## src/rtl/collatz_pkg.sv

```systemverilog
`default_nettype none
// ============================================================================
//  Module      : collatz_pkg
//  Description : Shared constants and types for the collatz Wishbone
//                front-end: register word offsets, CTRL/STATUS bit indices,
//                controller FSM encoding and the core seed width.
//  Revision    : 1.0  initial release
// ============================================================================
package collatz_pkg;

    localparam int SEED_W = 16;

    // Register word offsets (byte address bits [7:2])
    localparam logic [5:0] OFF_CTRL   = 6'h00;
    localparam logic [5:0] OFF_SEED   = 6'h01;
    localparam logic [5:0] OFF_STATUS = 6'h02;
    localparam logic [5:0] OFF_STEPS  = 6'h03;
    localparam logic [5:0] OFF_PEAK   = 6'h04;
    localparam logic [5:0] OFF_LAST   = 6'h05;

    // CTRL bit indices
    localparam int CTRL_START  = 0;
    localparam int CTRL_IRQ_EN = 1;
    localparam int CTRL_CLR    = 2;

    // STATUS bit indices
    localparam int SB_BUSY     = 0;
    localparam int SB_DONE     = 1;
    localparam int SB_ERR_SEED = 2;
    localparam int SB_ERR_BUSY = 3;
    localparam int SB_ERR_TMO  = 4;
    localparam int SB_STEP_SAT = 5;

    typedef enum logic [1:0] {
        S_IDLE   = 2'd0,
        S_LAUNCH = 2'd1,
        S_WAIT   = 2'd2,
        S_RUN    = 2'd3
    } state_t;

endpackage
`default_nettype wire

```

## src/rtl/collatz_wb_ctrl_if.sv

```systemverilog
`default_nettype none
// ============================================================================
//  Module      : collatz_wb_ctrl_if
//  Description : Wishbone-classic slave bus bundle for the collatz front-end.
//                Signal names are from the slave's point of view.
//  Ports       : wbs_stb_i, wbs_cyc_i, wbs_we_i, wbs_sel_i[3:0],
//                wbs_dat_i[31:0], wbs_adr_i[31:0]  (master -> slave)
//                wbs_ack_o, wbs_dat_o[31:0]        (slave -> master)
//  Revision    : 1.0  initial release
// ============================================================================
interface collatz_wb_ctrl_if;
    logic        wbs_stb_i;
    logic        wbs_cyc_i;
    logic        wbs_we_i;
    logic [3:0]  wbs_sel_i;
    logic [31:0] wbs_dat_i;
    logic [31:0] wbs_adr_i;
    logic        wbs_ack_o;
    logic [31:0] wbs_dat_o;

    modport master (
        output wbs_stb_i, wbs_cyc_i, wbs_we_i, wbs_sel_i, wbs_dat_i, wbs_adr_i,
        input  wbs_ack_o, wbs_dat_o
    );

    modport slave (
        input  wbs_stb_i, wbs_cyc_i, wbs_we_i, wbs_sel_i, wbs_dat_i, wbs_adr_i,
        output wbs_ack_o, wbs_dat_o
    );
endinterface
`default_nettype wire

```

## src/rtl/collatz_wb_regif.sv

```systemverilog
`default_nettype none
// ============================================================================
//  Module      : collatz_wb_regif
//  Description : Address decode, single-cycle registered ack and readback mux
//                for the collatz register block. Emits one-cycle write
//                strobes for CTRL and SEED; other writes are dropped.
//  Ports       : wb_clk_i, wb_rst_i (async, active-high), wbs (slave bus),
//                ctrl_wr_o/seed_wr_o write strobes, wr_dat_o/wr_sel_o write
//                payload, *_rd_i readback values from the controller.
//  Revision    : 1.0  initial release
// ============================================================================
module collatz_wb_regif
    import collatz_pkg::*;
#(
    parameter logic [31:0] BASE_ADDR = 32'h3000_0000
) (
    input  wire logic         wb_clk_i,
    input  wire logic         wb_rst_i,
    collatz_wb_ctrl_if.slave  wbs,
    output logic              ctrl_wr_o,
    output logic              seed_wr_o,
    output logic [31:0]       wr_dat_o,
    output logic [3:0]        wr_sel_o,
    input  wire logic [31:0]  ctrl_rd_i,
    input  wire logic [31:0]  seed_rd_i,
    input  wire logic [31:0]  status_rd_i,
    input  wire logic [31:0]  steps_rd_i,
    input  wire logic [31:0]  peak_rd_i,
    input  wire logic [31:0]  last_rd_i
);

    logic        w_hit;
    logic        w_acc;
    logic [5:0]  w_off;
    logic [31:0] w_rdata;
    logic        ack_q;
    logic [31:0] dat_q;
    logic        w_unused_ok;

    assign w_hit = wbs.wbs_stb_i & wbs.wbs_cyc_i &
                   (wbs.wbs_adr_i[31:8] == BASE_ADDR[31:8]);
    // An access is taken only when ack is low, so the cycle after an ack
    // never re-accepts the still-asserted strobe.
    assign w_acc = w_hit & ~ack_q;
    assign w_off = wbs.wbs_adr_i[7:2];

    assign ctrl_wr_o = w_acc & wbs.wbs_we_i & (w_off == OFF_CTRL);
    assign seed_wr_o = w_acc & wbs.wbs_we_i & (w_off == OFF_SEED);
    assign wr_dat_o  = wbs.wbs_dat_i;
    assign wr_sel_o  = wbs.wbs_sel_i;

    always_comb begin
        w_rdata = '0;
        case (w_off)
            OFF_CTRL:   w_rdata = ctrl_rd_i;
            OFF_SEED:   w_rdata = seed_rd_i;
            OFF_STATUS: w_rdata = status_rd_i;
            OFF_STEPS:  w_rdata = steps_rd_i;
            OFF_PEAK:   w_rdata = peak_rd_i;
            OFF_LAST:   w_rdata = last_rd_i;
            default:    w_rdata = '0;
        endcase
    end

    // Read data is registered alongside ack and is zero whenever ack is low.
    always_ff @(posedge wb_clk_i or posedge wb_rst_i) begin
        if (wb_rst_i) begin
            ack_q <= 1'b0;
            dat_q <= '0;
        end else begin
            ack_q <= w_acc;
            dat_q <= (w_acc & ~wbs.wbs_we_i) ? w_rdata : '0;
        end
    end

    assign wbs.wbs_ack_o = ack_q;
    assign wbs.wbs_dat_o = dat_q;

    assign w_unused_ok = ^wbs.wbs_adr_i[1:0];

endmodule
`default_nettype wire

```

## src/rtl/collatz_wb_ctrl.sv

```systemverilog
`default_nettype none
// ============================================================================
//  Module      : collatz_wb_ctrl
//  Description : Wishbone-classic front-end for the collatz core. Latches the
//                seed, issues a one-cycle start pulse, then tracks core busy
//                and value to record step count, peak and final value.
//  Ports       : wb_clk_i, wb_rst_i (async, active-high), wbs (slave bus),
//                core_co[15:0] seed out, core_st start pulse, core_x[15:0]
//                core value in, core_bs core busy in, irq done interrupt.
//  Options     : COLLATZ_IRQ_EN - when defined, CTRL bit1 (IRQ_EN) is a
//                real register and irq = DONE & IRQ_EN; otherwise irq = 0.
//  Revision    : 1.0  initial release
// ============================================================================
module collatz_wb_ctrl
    import collatz_pkg::*;
#(
    parameter logic [31:0] BASE_ADDR    = 32'h3000_0000,
    parameter int          STEP_W       = 24,
    parameter int          WAIT_TIMEOUT = 8
) (
    input  wire logic              wb_clk_i,
    input  wire logic              wb_rst_i,
    collatz_wb_ctrl_if.slave       wbs,
    output logic [SEED_W-1:0]      core_co,
    output logic                   core_st,
    input  wire logic [SEED_W-1:0] core_x,
    input  wire logic              core_bs,
    output logic                   irq
);

    localparam int TMO_W = (WAIT_TIMEOUT > 1) ? $clog2(WAIT_TIMEOUT) : 1;
    localparam logic [TMO_W-1:0] C_TMO_LAST = TMO_W'(WAIT_TIMEOUT - 1);

    state_t              state_q, state_d;
    logic [SEED_W-1:0]   seed_q, seed_d;
    logic [SEED_W-1:0]   co_q, co_d;
    logic [TMO_W-1:0]    tmo_q, tmo_d;
    logic [STEP_W-1:0]   steps_q, steps_d;
    logic [SEED_W-1:0]   peak_q, peak_d;
    logic [SEED_W-1:0]   last_q, last_d;
    logic                done_q, done_d;
    logic                err_seed_q, err_seed_d;
    logic                err_busy_q, err_busy_d;
    logic                err_tmo_q, err_tmo_d;
    logic                sat_q, sat_d;

    logic                w_ctrl_wr;
    logic                w_seed_wr;
    logic [31:0]         w_wr_dat;
    logic [3:0]          w_wr_sel;
    logic                w_start;
    logic                w_clr;
    logic                w_count;
    logic                w_irq_en;
    logic [31:0]         w_status;
    logic                w_unused_ok;

    collatz_wb_regif #(
        .BASE_ADDR (BASE_ADDR)
    ) u_regif (
        .wb_clk_i    (wb_clk_i),
        .wb_rst_i    (wb_rst_i),
        .wbs         (wbs),
        .ctrl_wr_o   (w_ctrl_wr),
        .seed_wr_o   (w_seed_wr),
        .wr_dat_o    (w_wr_dat),
        .wr_sel_o    (w_wr_sel),
        .ctrl_rd_i   ({30'd0, w_irq_en, 1'b0}),
        .seed_rd_i   (32'(seed_q)),
        .status_rd_i (w_status),
        .steps_rd_i  (32'(steps_q)),
        .peak_rd_i   (32'(peak_q)),
        .last_rd_i   (32'(last_q))
    );

    assign w_start = w_ctrl_wr & w_wr_sel[0] & w_wr_dat[CTRL_START];
    assign w_clr   = w_ctrl_wr & w_wr_sel[0] & w_wr_dat[CTRL_CLR];
    // The cycle that moves WAIT->RUN already has the core busy, so it is
    // counted as the first step of the run.
    assign w_count = core_bs & ((state_q == S_WAIT) | (state_q == S_RUN));

    always_comb begin
        w_status              = '0;
        w_status[SB_BUSY]     = (state_q != S_IDLE);
        w_status[SB_DONE]     = done_q;
        w_status[SB_ERR_SEED] = err_seed_q;
        w_status[SB_ERR_BUSY] = err_busy_q;
        w_status[SB_ERR_TMO]  = err_tmo_q;
        w_status[SB_STEP_SAT] = sat_q;
    end

    always_ff @(posedge wb_clk_i or posedge wb_rst_i) begin
        if (wb_rst_i) begin
            state_q    <= S_IDLE;
            seed_q     <= '0;
            co_q       <= '0;
            tmo_q      <= '0;
            steps_q    <= '0;
            peak_q     <= '0;
            last_q     <= '0;
            done_q     <= 1'b0;
            err_seed_q <= 1'b0;
            err_busy_q <= 1'b0;
            err_tmo_q  <= 1'b0;
            sat_q      <= 1'b0;
        end else begin
            state_q    <= state_d;
            seed_q     <= seed_d;
            co_q       <= co_d;
            tmo_q      <= tmo_d;
            steps_q    <= steps_d;
            peak_q     <= peak_d;
            last_q     <= last_d;
            done_q     <= done_d;
            err_seed_q <= err_seed_d;
            err_busy_q <= err_busy_d;
            err_tmo_q  <= err_tmo_d;
            sat_q      <= sat_d;
        end
    end

    // Ordering inside this block matters: CLR is applied first so that any
    // flag set later in the same cycle (START error, completion) wins.
    always_comb begin
        state_d    = state_q;
        seed_d     = seed_q;
        co_d       = co_q;
        tmo_d      = tmo_q;
        steps_d    = steps_q;
        peak_d     = peak_q;
        last_d     = last_q;
        done_d     = done_q;
        err_seed_d = err_seed_q;
        err_busy_d = err_busy_q;
        err_tmo_d  = err_tmo_q;
        sat_d      = sat_q;

        if (w_seed_wr) begin
            if (w_wr_sel[0]) seed_d[7:0]  = w_wr_dat[7:0];
            if (w_wr_sel[1]) seed_d[15:8] = w_wr_dat[15:8];
        end

        if (w_clr) begin
            done_d     = 1'b0;
            err_seed_d = 1'b0;
            err_busy_d = 1'b0;
            err_tmo_d  = 1'b0;
        end

        if (w_start && (state_q != S_IDLE)) begin
            err_busy_d = 1'b1;
        end

        if (w_count) begin
            if (&steps_q) begin
                sat_d = 1'b1;
            end else begin
                steps_d = steps_q + 1'b1;
            end
            if (core_x > peak_q) begin
                peak_d = core_x;
            end
        end

        case (state_q)
            S_IDLE: begin
                if (w_start) begin
                    if (seed_q == '0) begin
                        err_seed_d = 1'b1;
                    end else begin
                        state_d = S_LAUNCH;
                        co_d    = seed_q;
                        peak_d  = seed_q;
                        steps_d = '0;
                        done_d  = 1'b0;
                        sat_d   = 1'b0;
                    end
                end
            end
            S_LAUNCH: begin
                state_d = S_WAIT;
                tmo_d   = '0;
            end
            S_WAIT: begin
                if (core_bs) begin
                    state_d = S_RUN;
                end else if (tmo_q == C_TMO_LAST) begin
                    err_tmo_d = 1'b1;
                    state_d   = S_IDLE;
                end else begin
                    tmo_d = tmo_q + 1'b1;
                end
            end
            S_RUN: begin
                if (!core_bs) begin
                    last_d  = core_x;
                    done_d  = 1'b1;
                    state_d = S_IDLE;
                end
            end
            default: state_d = S_IDLE;
        endcase
    end

    assign core_co = co_q;
    assign core_st = (state_q == S_LAUNCH);

`ifdef COLLATZ_IRQ_EN
    logic irq_en_q;

    always_ff @(posedge wb_clk_i or posedge wb_rst_i) begin
        if (wb_rst_i) begin
            irq_en_q <= 1'b0;
        end else if (w_ctrl_wr && w_wr_sel[0]) begin
            irq_en_q <= w_wr_dat[CTRL_IRQ_EN];
        end
    end

    assign w_irq_en = irq_en_q;
    assign irq      = done_q & irq_en_q;
`else
    assign w_irq_en = 1'b0;
    assign irq      = 1'b0;
`endif

    assign w_unused_ok = ^{w_wr_dat[31:16], w_wr_sel[3:2]};

endmodule
`default_nettype wire

```

## src/flat_wrapper.sv

```systemverilog
// flat-port wrapper written by rule: the top's interface ports become plain ports
module collatz_wb_ctrl_flat import collatz_pkg::*;
#(
    parameter logic [31:0] BASE_ADDR    = 32'h3000_0000,
    parameter int          STEP_W       = 24,
    parameter int          WAIT_TIMEOUT = 8
)
  (wb_clk_i, wb_rst_i, core_co, core_st, core_x, core_bs, irq, wbs_wbs_stb_i, wbs_wbs_cyc_i, wbs_wbs_we_i, wbs_wbs_sel_i, wbs_wbs_dat_i, wbs_wbs_adr_i, wbs_wbs_ack_o, wbs_wbs_dat_o);
  collatz_wb_ctrl_if wbs_i ();
  input  wire logic wb_clk_i;
  input  wire logic wb_rst_i;
  output logic [SEED_W-1:0] core_co;
  output logic core_st;
  input  wire logic [SEED_W-1:0] core_x;
  input  wire logic core_bs;
  output logic irq;
  input wire logic [$bits(wbs_i.wbs_stb_i)-1:0] wbs_wbs_stb_i;
  input wire logic [$bits(wbs_i.wbs_cyc_i)-1:0] wbs_wbs_cyc_i;
  input wire logic [$bits(wbs_i.wbs_we_i)-1:0] wbs_wbs_we_i;
  input wire logic [$bits(wbs_i.wbs_sel_i)-1:0] wbs_wbs_sel_i;
  input wire logic [$bits(wbs_i.wbs_dat_i)-1:0] wbs_wbs_dat_i;
  input wire logic [$bits(wbs_i.wbs_adr_i)-1:0] wbs_wbs_adr_i;
  output wire logic [$bits(wbs_i.wbs_ack_o)-1:0] wbs_wbs_ack_o;
  output wire logic [$bits(wbs_i.wbs_dat_o)-1:0] wbs_wbs_dat_o;
  assign wbs_i.wbs_stb_i = wbs_wbs_stb_i;
  assign wbs_i.wbs_cyc_i = wbs_wbs_cyc_i;
  assign wbs_i.wbs_we_i = wbs_wbs_we_i;
  assign wbs_i.wbs_sel_i = wbs_wbs_sel_i;
  assign wbs_i.wbs_dat_i = wbs_wbs_dat_i;
  assign wbs_i.wbs_adr_i = wbs_wbs_adr_i;
  assign wbs_wbs_ack_o = wbs_i.wbs_ack_o;
  assign wbs_wbs_dat_o = wbs_i.wbs_dat_o;
  collatz_wb_ctrl #(.BASE_ADDR(BASE_ADDR), .STEP_W(STEP_W), .WAIT_TIMEOUT(WAIT_TIMEOUT)) u_core (.wb_clk_i(wb_clk_i), .wb_rst_i(wb_rst_i), .wbs(wbs_i), .core_co(core_co), .core_st(core_st), .core_x(core_x), .core_bs(core_bs), .irq(irq));
endmodule
```

## config.mk

```make
export PLATFORM = asap7
export DESIGN_NAME = collatz_wb_ctrl_flat
export DESIGN_NICKNAME = d
export VERILOG_FILES = /design/src/rtl/collatz_pkg.sv /design/src/rtl/collatz_wb_ctrl_if.sv /design/src/rtl/collatz_wb_regif.sv /design/src/rtl/collatz_wb_ctrl.sv /design/src/flat_wrapper.sv
export SDC_FILE = /design/constraint.sdc
export NUM_CORES = 1
export LEC_CHECK = 0
export ABC_AREA = 1
export BUFFER_PORTS_ARGS = -buffer_cell BUFx2_ASAP7_75t_R
export CORE_ASPECT_RATIO = 0.9
export CORE_MARGIN = 0.75
export CORE_UTILIZATION = 25
export CORNER = BC
export CTS_CLUSTER_SIZE = 14
export DETAILED_ROUTE_END_ITERATION = 7
export GPL_TIMING_DRIVEN = 0
export PLACE_DENSITY = 0.4
export SYNTH_ARGS = -nofsm -noshare
export SYNTH_HDL_FRONTEND = slang
export SYNTH_SLANG_ARGS = --single-unit
```

## constraint.sdc

```tcl
# times in ps, capacitances in fF
create_clock -name wb_clk_i -period 340 [get_ports wb_clk_i]
set_input_delay 34 -clock wb_clk_i [delete_from_list [all_inputs] [get_ports wb_clk_i]]
set_output_delay 34 -clock wb_clk_i [all_outputs]
set_load 1 [all_outputs]
```

# Word-level counts from Yosys, hierarchy flattened
# Index checks and enable logic that the tools add are counted.
# totals
ff_bits	131
in_bits	90
output_inout_bits	51
elab_cells	105
# op_classes
n_addsub	2
order_cmp	1
eq_ne	16
muxes	41
n_bitwise	16
reduce_logical	14
# ops
cell	n
$mux 24	5
$pmux 24 s5	1
$mux 16	5
$mux 32	1
$add 24x1->24 const B	1
$eq 24x22->1 const B	1
$reduce_and 24->1	1
$mux 1	19
$gt 16x16->1	1
$logic_not 16->1	1
$eq 6x2->1 const B	2
$eq 6x3->1 const B	2
$and 1x1->1	11
$mux 2	5
$ne 2x2->1 const B	4
$pmux 2 s4	1
$eq 6x1->1 const B	1
$logic_not 6->1	1
$mux 3	2
$pmux 3 s2	1
$reduce_and 2->1	3
$reduce_and 3->1	2
$reduce_bool 2->1	3
$eq 2x2->1 const B	2
11 further kinds	14

# Logic depth before layout (Yosys ltp)
# Gate-level depths: netlist (run 1).
# logic_depth
depth_word	11
ltp_mapped	12
ltp_nobuf	11

# Hierarchy
# Synthesis (run 1) repeated with hierarchy kept, for this count alone.
# unflattened
hier_cells	1175
area_unflattened_um2	145.538
# by_module_without_submodules
module	n_inst	cells_each	area_each_um2	seq_area_each_um2
collatz_wb_ctrl	1	655	86.838	37.150
collatz_wb_regif	1	520	58.699	12.510

# Least setup slack after synthesis (run 1)
# No wires, ideal clock.
# synth_timing
kind	register to register
start	register u_core.peak_q[13]
end	register u_core.peak_q[5]
setup_ps	15.0
arrival_time_ps	210.5
required_ps	325.0
slack_ps	114.5
stages_incl_launch_ff	13
path_buffers	1
period_less_slack_ps	225.5
cell_sequence	DFFASRHQNx1 NOR2x2 NOR2x1 INVx2 NOR3x2 NAND2x1 NAND2x1 INVx1 AOI21x1 AOI21x1 BUFx12f NAND2x2 NAND2x2
# synth_via
elab_chain_len	6
# synth_lines
element	line	source
start: declaration	collatz_wb_ctrl.sv:39	logic [SEED_W-1:0] peak_q, peak_d;
start signal: assignment	collatz_wb_ctrl.sv:112	peak_q <= peak_d;
$gt 16x16->1 (*)	collatz_wb_ctrl.sv:160	if (core_x > peak_q) begin
$mux 16 (*)	collatz_wb_ctrl.sv:160	
$mux 16 (*)	collatz_wb_ctrl.sv:154	if (w_count) begin
$mux 16	collatz_wb_ctrl.sv:168	if (seed_q == '0) begin
$mux 16	collatz_wb_ctrl.sv:167	if (w_start) begin
$mux 16 (*)	collatz_wb_ctrl.sv:165	case (state_q)
# Mark *: on every way between the ends. The rest lies on a longest branch, timed or not.
# A chain may end at the register's enable or synchronous reset.

# Worst setup path after layout (run 1)
# layout_timing
start	register u_core.peak_q[13]
end	register u_core.peak_q[4]
# The elaborated chain is that of the path after synthesis.

==> impl_metrics.yaml, run 1 <==
outcome:
  status: "complete, no violations"
power:
  sw_frac_of_total_pct: 36.5
  p_switching_uw: 841
  p_leak_uw: 0.0831
  p_int_uw: 1460
  p_seq_share_pct: 30.8
  combPwrFrac_pct: 33.5
  power_density_mw_per_mm2: 15800
  ir_drop_v: 0.00411
  power_frac_clock_pct: 35.7
  p_total_uw: 2310
sta:
  fin_setup_tns_ps: 0
  tightestPinTransition_ps: 110
  fin_skew_ps: 5.76
  slew_violations: 0
  clock.fmax_ghz: 3.97
  setup_viol: 0
  min_period_ps: 252
  slew_headroom_pct: 65.5
  rsz0062_at_grt: "no"
  final-hold-violation-count: 0
  fin_crit_sh_pct: 74.0
clock_tree:
  cts_root_buffer: "BUFx8"
  cts_setup_buffers: 0
  clock_latency_ps: 61
  htree_levels: 4
  clockBufferDepth: 2
  clkTransAtPathRegs_ps: 10
  cts_buffers: 17
  cts.sinks: 123
  tritoncts: "done"
yosys:
  synth.area.top_cells: "DFFASRHQNx1 40%, NOR2x1 10%, INVx1 6.7%"
  syn_area_per_cell_um2: 0.133
  syn-cell-area_um2: 118
  synth_cell_type_count: 39
  ys_seq_area_share_pct: 39.7
  ys_ff_latch: 123
  yosys.area.top_type_share_pct: 39.7
  synth_top_cell_by_area: "DFFASRHQNx1"
  ys_warn_count: 1
  synth_ff_type: "DFFASRHQNx1"
  yosysMostFrequentCell: "INVx1"
  synth_cells: 881
  netlist_top_cells_count: "180 x INVx1, 135 x NOR2x1, 123 x DFFASRHQNx1"
  synthArstFlopShare_pct: 100
job:
  drv_cap: 0
detailed_routing:
  vias: 8075
  wirelength_mm: 2.86
  ant_nets: 0
  drcViolationCount: 0
  drtIter0Drc: 126
  first_pass_iters: 2
  via_per_inst: 6.03
  wl_m3_mm: 1.31
  wl_m2_mm: 1.32
  wl_m4_um: 145
  wl_per_cell_um: 2.14
placement:
  dp_cells: 1274
  gp_congestion: 0.536
  detailed_place_hpwl_mm: 2.31
  portBuffers: 111
floorplan:
  die-area_um2: 538
  coreArea_um2: 463
  initial_core_util_pct: 25.4
  fp.dieW_um: 24.4
  die_h_um: 22.1
  rows: 75
  io_pins: 141
worst_setup_path:
  cp_max_fo: 10
  endpoint_kind: "flip-flop"
  crit_start: "u_core.peak_q[13]$_DFF_PP0_"
  required_ps: 383
  rr_startpoint: "u_core.peak_q[13]$_DFF_PP0_"
  critPathKind: "reg2reg"
  cp-start-kind: "flip-flop"
  rr_worst_depth: 12
  arrival_ps: 295
global_route:
  grt_max_degree: 47
  grt_overflow: 0
  grt_pass1_wl_mm: 4.34
  track_usage_pct: 6.72
  grt_pass1_vias: 7718
hold_path:
  holdCritStartpoint: "wbs_wbs_dat_i[6]"
  hold_path_class: "in2reg"
  hold_depth: 4
finish:
  fin_cells: 1340
  nets: 1267
  drive_above_1_share_pct: 29.9
  n_antenna_cell: 0
  areaGrowthSynthToFinish_pct: 24.1
  fillerInstances: 2341
worst max-delay path: stages (launching register included):
cell,delay (ps)
DFFASRHQNx1,53
NOR2x2,13
NOR2x1,16
INVx2,11
NOR3x2,13
NAND2x1,13
NAND2x1,11
INVx1,9
AOI21x1,9
AOI21x1,35
BUFx12f,28
NAND2x2,9
NAND2x2,7
cell families (layout without fill, tap and decap cells):
group / Yosys count / after routing / share of synthesized area, %
adders and majority gates: 2 / 2 / 0.223
DFF: 123 / 123 / 39.7
and+or+nand+nor: 351 / 351 / 31.6
buffers and inverters: 216 / 395 / 9.65
other: 2 / 132 / 0.0744
xor gates and xnor gates: 26 / 26 / 3.55
AOI/OAI and AO/OA: 161 / 161 / 15.2
worst paths after layout:
check	to	slack, ps
max	u_core.peak_q[4]$_DFF_PP0_	88
min	u_core.seed_q[6]$_DFFE_PP0P_	9
max reg2reg	u_core.peak_q[4]$_DFF_PP0_	88
min reg2reg	u_core.core_co[13]$_DFFE_PP0P_	38
max in group asynchronous	u_core.seed_q[11]$_DFFE_PP0P_	213
min in group asynchronous	u_core.u_regif.wbs.wbs_dat_o[16]$_DFF_PP0_	11
layout make-up:
type                    instances  area [um^2]  area share [%]
inverters                     184         8.15            5.59
flip-flops and latches        123         46.6            32.0
multi-input cells             540         59.5            40.8
repair buffers                147         11.2            7.68
clock inverters                12         1.04           0.710
well taps                     150         4.37            3.00
clock buffers                  20         6.01            4.12
tie cells                     132         5.77            3.96
plain buffers                  32         3.22            2.21
cell usage in the layout (no fill, tap or decap), types with 7 or more instances in the layout:
cell type | netlist | final
INVx1 | 180 | 179
BUFx2 | 21 | 166
NOR2x1 | 135 | 135
DFFASRHQNx1 | 123 | 123
TIEHIx1 | 1 | 123
NAND2x1 | 59 | 59
AO21x1 | 45 | 45
NAND2x2 | 44 | 44
AND3x1 | 27 | 27
AOI21x1 | 26 | 26
AO32x1 | 26 | 26
AND2x2 | 25 | 25
OAI21x1 | 25 | 25
OA21x2 | 20 | 20
BUFx16f | 0 | 18
XOR2x2 | 17 | 17
AND4x1 | 14 | 14
NOR2x2 | 13 | 13
NAND3x1 | 12 | 12
NOR3x1 | 11 | 11
XNOR2x2 | 9 | 9
TIELOx1 | 1 | 9
AOI211x1 | 8 | 8
INVx3 | 1 | 7
routing by layer:
metal	part of all wire (%)	track usage, %	vias to the layer above
M6	0	0	0
M1	-	-	3221
M7	0	0	-
M3	46	12.4	291
M2	46	16.7	4468
M5	3.1	1.81	0
M4	5.1	2.12	95
state kept, by name, summed over array words and instances, names as in the netlist, 2 cells and up:
register / flops
u_core.state_q: 2
u_core.core_co: 16
u_core.peak_q: 16
u_core.u_regif.wbs.wbs_dat_o: 24
u_core.last_q: 16
u_core.seed_q: 16
u_core.steps_q: 24
u_core.tmo_q: 3
what timing repair did:
item / in CTS / in global routing
hold buffers: 34 / 0
resized for setup: 0 / 0
hold endpoints to repair: 51 / 0
per-stage QoR:
step	hold slack (ps)	worst slack (ps)	area [um^2]	utilization [%]
final	9.05	88.2	146	31.5
after global routing	7.14	75.5	146	31.5
after CTS	3.59	84.8	146	31.5
after detailed placement	38.0	86.0	136	29.5
after global placement	37.8	-42.2	136	29.3
after floorplan	36.8	77.7	123	-
power by group through the flow:
stage               combinational [uW]  clock, uW  sequential (uW)
floorplan                          671          0              713
detailed placement                 769          0              719
CTS                                779        839              710
global route                       814        860              717
finish                             772        824              709
global placement                   762          0              727
(Power assumes the default switching activity.)
==> run 2: changes to the inputs <==
--- a/config.mk
+++ b/config.mk
@@ -5,7 +5,7 @@
 export SDC_FILE = /design/constraint.sdc
 export NUM_CORES = 1
 export LEC_CHECK = 0
-export ABC_AREA = 1
+export ABC_AREA = 0
 export BUFFER_PORTS_ARGS = -buffer_cell BUFx2_ASAP7_75t_R
 export CORE_ASPECT_RATIO = 0.9
 export CORE_MARGIN = 0.75
@@ -14,7 +14,7 @@
 export CTS_CLUSTER_SIZE = 14
 export DETAILED_ROUTE_END_ITERATION = 7
 export GPL_TIMING_DRIVEN = 0
-export PLACE_DENSITY = 0.4
+export PLACE_DENSITY = 0.41
 export SYNTH_ARGS = -nofsm -noshare
 export SYNTH_HDL_FRONTEND = slang
 export SYNTH_SLANG_ARGS = --single-unit
==> constraint.sdc (replaced) <==
# times in ps, capacitances in fF
create_clock -name wb_clk_i -period 240 [get_ports wb_clk_i]
set_input_delay 24 -clock wb_clk_i [delete_from_list [all_inputs] [get_ports wb_clk_i]]
set_output_delay 24 -clock wb_clk_i [all_outputs]
set_load 1 [all_outputs]
==> run 2 against run 1 <==
  * The flow now finishes with violations (hold timing, setup timing)
  * Flip-flop and latch count stayed put
  * Critical endpoint is now u_core.peak_q[8]$_DFF_PP0_
  * Cell count shrank 14%
  * Sequential power shrank 18%
  * Largest power group unchanged
  * Critical path type unchanged
  * Clock skew decreased by 1.7 ps
  * Highest routed layer unchanged
  * Utilization up 2.9 points
  * Combinational power shrank 82%
==> impl_metrics.yaml, run 2 <==
placement:
  portBuffers: 110
  detailed_place_hpwl_mm: 1.86
  gp_congestion: 0.545
  dp_cells: 1001
yosys:
  synth-xor-area-share_pct: 3.70
  synth_ff_type: "DFFASRHQNx1"
  synth_top_cell_by_area: "DFFASRHQNx1"
  ys_warn_count: 1
  synthArstFlopShare_pct: 100
  syn_area_per_cell_um2: 0.155
  syn-cell-area_um2: 96.5
  synthSimpleGateAreaFrac_pct: 18.4
  synth_cells: 623
  synth_comb_area_leader: "compound AO/OA/AOI/OAI gates"
  yosysMostFrequentCell: "DFFASRHQNx1"
  netlist_top_cells_count: "123 x DFFASRHQNx1, 81 x INVx1, 64 x NAND2x1"
  synth_cell_type_count: 46
  synth_compound_area_share_pct: 22.1
  synth.area.top_cells: "DFFASRHQNx1 48%, OA21x2 6.6%, NAND2x1 5.8%"
  ys_seq_area_share_pct: 48.3
  yosys.area.top_type_share_pct: 48.3
  ys_ff_latch: 123
  synthAdderAreaFrac_pct: 0.272
finish:
  drive_above_1_share_pct: 46.2
  layout_commonest_cell: "BUFx2"
  fin_cells: 1157
  mostFrequentLayoutCells: "226 x BUFx2, 123 x DFFASRHQNx1, 123 x TIEHIx1"
  areaGrowthSynthToFinish_pct: 35.6
  n_antenna_cell: 0
  nets: 1098
  fillerInstances: 1912
  final_core_util_pct: 34.5
global_route:
  grt_max_degree: 58
  grt_pass1_wl_mm: 3.95
  grt_pass1_vias: 7060
  track_usage_pct: 7.25
  grt_overflow: 0
sta:
  tightestPinTransition_ps: 71.1
  setup_ws_ps: -1.71
  holdWs_ps: -0.0845
  final-hold-violation-count: 1
  setup_viol: 5
  slew_violations: 0
  fin_crit_sh_pct: 101
  min_period_ps: 242
  slew_headroom_pct: 77.8
  rsz0062_at_grt: "yes"
  fin_skew_ps: 4.08
  clock.fmax_ghz: 4.14
hold_path:
  hold_path_class: "in2async"
worst_setup_path:
  critPathKind: "reg2reg"
  cp_max_fo: 10
  rr_startpoint: "u_core.peak_q[15]$_DFF_PP0_"
  arrival_ps: 289
  endpoint_kind: "flip-flop"
  crit_start: "u_core.peak_q[15]$_DFF_PP0_"
  cp-start-kind: "flip-flop"
  required_ps: 287
clock_tree:
  clkTransAtPathRegs_ps: 11
  cts_buffers: 17
  cts.sinks: 123
  clockBufferDepth: 2
  clock_latency_ps: 64
  htree_levels: 4
  cts_root_buffer: "BUFx4"
  tritoncts: "done"
power:
  p_leak_uw: 0.0786
  ir_drop_v: 0.00494
  power_density_mw_per_mm2: 12900
detailed_routing:
  wl_m2_mm: 1.13
  wl_m4_um: 142
  wl_m3_mm: 1.22
  routed.top_layer: "M5"
  drcViolationCount: 0
  first_pass_iters: 4
  drtIter0Drc: 149
  wirelength_mm: 2.58
  ant_nets: 0
  wl_per_cell_um: 2.23
  via_per_inst: 6.41
  vias: 7419
job:
  drv_cap: 0
floorplan:
  io_pins: 141
  rows: 68
  fp.dieW_um: 22.2
  coreArea_um2: 380
  die-area_um2: 447
  die_h_um: 20.1
  initial_core_util_pct: 25.4
outcome:
  status: "finished, violations left"
  violations: "hold timing, setup timing"
[run 2: cell count changes in the layout (fill, tap and decap cells not counted), moves of 21 or more]
cell | before | now
BUFx3 | 4 | 39
BUFx2 | 166 | 226
OA211x2 | 1 | 23
OAI22x1 | 0 | 21
AO21x1 | 45 | 8
AO32x1 | 26 | 2
NOR2x1 | 135 | 19
NAND2x2 | 44 | 2
INVx1 | 179 | 80
OA21x2 | 20 | 62
[run 2: path summary, 6_finish.rpt]
| check | endpoint | depth (start not counted) | slack [ps] |
|---|---|---|---|
| max | u_core.peak_q[8]$_DFF_PP0_ | 9 | -2 |
| max in group asynchronous | u_core.seed_q[6]$_DFFE_PP0P_ | 6 | 164 |
| min reg2reg | u_core.sat_q$_DFF_PP0_ | 1 | 40 |
| min | u_core.u_regif.wbs.wbs_dat_o[22]$_DFF_PP0_ | 5 | -0.08 |
| min in group wb_clk_i | u_core.state_q[1]$_DFFE_PP0P_ | 4 | 3 |
| max reg2reg | u_core.peak_q[8]$_DFF_PP0_ | 9 | -2 |
[run 2: per-layer routing]
metal,track usage (%),vias to the layer above
M1,-,2786
M2,17.5,4199
M3,14.0,336
M4,1.94,98
M5,2.07,0
M6,0,0
M7,0,-
[run 2: repair_timing]
item	in CTS	in global routing
pin swaps	8	9
endpoints found under the hold margin	73	0
hold buffers	90	0
setup buffers	29	4
setup endpoints to repair	53	42
resized for setup	7	6
cloned	1	0
[run 2: per-stage QoR]
step / setup WS, ps / area [um^2] / power [uW] / TNS [ps] / hold slack [ps]
2_1_floorplan: -5.59 / 102 / 662 / -35.6 / 27.3
3_3_place_gp: -36.2 / 114 / 706 / -1284 / 38.6
3_5_place_dp: -35.2 / 115 / 705 / -1222 / 35.8
4_1_cts: -1.15 / 130 / 1700 / -3.95 / 0.545
5_1_grt: -7.17 / 131 / 1740 / -82.3 / 0.402
6_report: -1.71 / 131 / 1690 / -3.71 / -0.0845
[run 2: power by group]
group	switching [uW]	internal (uW)	total (uW)	leakage [uW]
logic	73.4	66.6	140	0.0588
registers	4.70	575	580	0.0145
clock network	349	622	971	0.00535
total	428	1260	1690	0.0786
[run 2: logic make-up (layout without fill, tap and decap cells)]
| kind of cell | count (synthesis) | after routing |
|---|---|---|
| buffers and inverters | 121 | 389 |
| flip-flops | 123 | 123 |
| other | 2 | 132 |
| AO/OA/AOI/OAI | 171 | 171 |
| AND/OR/NAND/NOR | 182 | 182 |
| adder cells (fa/ha/maj) | 2 | 2 |
| XOR/XNOR | 22 | 22 |
[run 2: worst max-delay path, cell delays in order, from the launching register on]
cell,delay [ps]
DFFASRHQNx1,48
XOR2x1,20
OA211x2,28
OA211x2,27
AO221x1,26
AOI21x1,15
BUFx3,17
NOR2x2,8
BUFx6f,18
AOI221x1,13
[run 2: cell type report]
| cell class | count | area (um^2) | share of cell area [%] |
|---|---|---|---|
| well taps | 136 | 3.97 | 3.03 |
| repair buffers | 236 | 18.2 | 13.9 |
| tie cells | 132 | 5.77 | 4.41 |
| clock inverters | 6 | 0.525 | 0.401 |
| flip-flops and latches | 123 | 46.6 | 35.6 |
| clock buffers | 26 | 5.23 | 4.00 |
| plain buffers | 39 | 3.38 | 2.58 |
| multi-input cells | 377 | 43.5 | 33.2 |
| inverters | 82 | 3.63 | 2.77 |
==> run 3: changes to the inputs <==
--- a/config.mk
+++ b/config.mk
@@ -15,6 +15,7 @@
 export DETAILED_ROUTE_END_ITERATION = 7
 export GPL_TIMING_DRIVEN = 0
 export PLACE_DENSITY = 0.41
+export SKIP_LAST_GASP = 1
 export SYNTH_ARGS = -nofsm -noshare
 export SYNTH_HDL_FRONTEND = slang
 export SYNTH_SLANG_ARGS = --single-unit
==> run 3 against run 2 <==
  * The flow still finishes with violations (hold timing, setup timing)
  * Die area did not move
  * Combinational power barely moved
  * Clock power barely moved
  * Worst setup slack got worse by 0.41 ps
  * Cell count did not move
  * Global-route usage did not move
  * Non-clock buffer count did not move
  * Critical endpoint unchanged
  * Largest cell class unchanged
  * Highest routed layer unchanged
==> impl_metrics.yaml, run 3 (same netlist as run 2, synthesis figures left out) <==
detailed_routing:
  first_pass_iters: 4
  wl_per_cell_um: 2.24
  drcViolationCount: 0
  drtIter0Drc: 132
  wirelength_mm: 2.59
  vias: 7425
  via_per_inst: 6.42
  ant_nets: 0
global_route:
  busiest_layer: "M2"
  grt_pass1_vias: 7060
  track_usage_pct: 7.25
  grt_use_m3_pct: 14.0
  use_m4_pct: 1.94
  use_m2_pct: 17.5
  grt_pass1_wl_mm: 3.95
  grt_max_degree: 58
  grt_overflow: 0
sta:
  slew_headroom_pct: 76.6
  fin_setup_tns_ps: -7.68
  holdWs_ps: -0.0967
  fin_skew_ps: 4.20
  slew_violations: 0
  min_period_ps: 242
  setup_ws_ps: -2.12
  setup_viol: 8
  tightestPinTransition_ps: 74.9
  final-hold-violation-count: 1
  rsz0062_at_grt: "yes"
  clock.fmax_ghz: 4.13
  fin_crit_sh_pct: 101
placement:
  gp_congestion: 0.545
  detailed_place_hpwl_mm: 1.86
  placed_area_um2: 115
  place_ws_ps: -35.2
  portBuffers: 110
finish:
  n_antenna_cell: 0
  drive_above_1_share_pct: 46.1
  final_area_um2: 131
  nets: 1098
  layout_commonest_cell: "BUFx2"
  multi_input_area_um2: 43.4
  areaGrowthSynthToFinish_pct: 35.5
  fillerInstances: 1910
  mostFrequentLayoutCells: "226 x BUFx2, 123 x DFFASRHQNx1, 123 x TIEHIx1"
  seq_area_um2: 46.6
worst_setup_path:
  crit_slowest_cell: "DFFASRHQNx1"
  required_ps: 287
  arrival_ps: 290
  max_stage_delay_ps: 48
  crit_family: "compound AO/OA/AOI/OAI gates"
  critPathKind: "reg2reg"
  cp-start-kind: "flip-flop"
  cp_max_fo: 10
  critical_path_depth: 9
  rr_worst_depth: 9
  endpoint_kind: "flip-flop"
  critPathBufInv: 2
  cpMostUsedCell: "OA211x2"
  cp_cell_sequence: "XOR2x1 > OA211x2 > OA211x2 > AO221x1 > AOI21x1 > BUFx3 > NOR2x2 > BUFx6f > AOI221x1"
clock_tree:
  tritoncts: "done"
  clkTransAtPathRegs_ps: 11
  cts_buffers: 17
  cts.sinks: 123
  cts_root_buffer: "BUFx4"
  htree_levels: 4
  clock_latency_ps: 64
  clockBufferDepth: 2
power:
  p_total_uw: 1690
  power_density_mw_per_mm2: 12900
  ir_drop_v: 0.00494
  p_leak_uw: 0.0785
floorplan:
  die-area_um2: 447
  rows: 68
  initial_core_util_pct: 25.4
  die_h_um: 20.1
  coreArea_um2: 380
  fp.dieW_um: 22.2
  io_pins: 141
outcome:
  violations: "hold timing, setup timing"
  status: "finished, violations left"
job:
  drv_cap: 0
hold_path:
  hold_path_class: "in2async"
run 3: repair_timing:
item / 4_1_cts / 5_1_grt
endpoints found under the hold margin: 73 / 0
hold buffers: 90 / 0
pin swaps: 7 / 9
gates resized for setup: 7 / 5
setup endpoints to repair: 53 / 42
setup buffers: 29 / 4
cloned: 1 / 0
run 3: layer usage:
layer / routed length [um] / part of all wire [%] / up-vias
M3: 1230 / 47 / 326
M7: 0 / 0 / -
M1: - / - / 2788
M2: 1130 / 44 / 4213
M4: 137 / 5.3 / 98
M6: 0 / 0 / 0
M5: 89 / 3.4 / 0
run 3: tightest hold or removal path, stage by stage:
cell and delay, ps:
BUFx2 10, BUFx2 12, BUFx2 13, INVx3 6
BUFx16f 16
run 3: final cells by class:
class,instances,share of cell area [%]
Clock inverter,6,0.401
Timing Repair Buffer,236,13.9
Buffer,39,2.59
Clock buffer,26,4.00
Tie cell,132,4.42
Multi-Input combinational cell,377,33.2
Tap cell,136,3.03
Sequential cell,123,35.7
Inverter,82,2.78
run 3: worst paths after layout:
kind                                             start  slack [ps]                                    endpoint
setup / recovery           u_core.peak_q[15]$_DFF_PP0_          -2                  u_core.peak_q[8]$_DFF_PP0_
hold / removal                                wb_rst_i        -0.1  u_core.u_regif.wbs.wbs_dat_o[22]$_DFF_PP0_
setup reg to reg           u_core.peak_q[15]$_DFF_PP0_          -2                  u_core.peak_q[8]$_DFF_PP0_
hold reg to reg                 u_core.sat_q$_DFF_PP0_          40                      u_core.sat_q$_DFF_PP0_
max in group asynchronous                     wb_rst_i         164                  u_core.peak_q[0]$_DFF_PP0_
min in group wb_clk_i                          core_bs           3               u_core.state_q[1]$_DFFE_PP0P_
run 3: stage by stage:
step / std cells / utilization (%)
after global placement: 999 / 30.1
after floorplan: 753 / -
final: 1157 / 34.4
after CTS: 1153 / 34.2
after detailed placement: 1001 / 30.2
after global routing: 1157 / 34.4
run 3: report_power, final:
group	internal [uW]	switching [uW]	total, uW
clock network	622	349	970
registers	575	4.70	580
logic	66.6	73.1	140
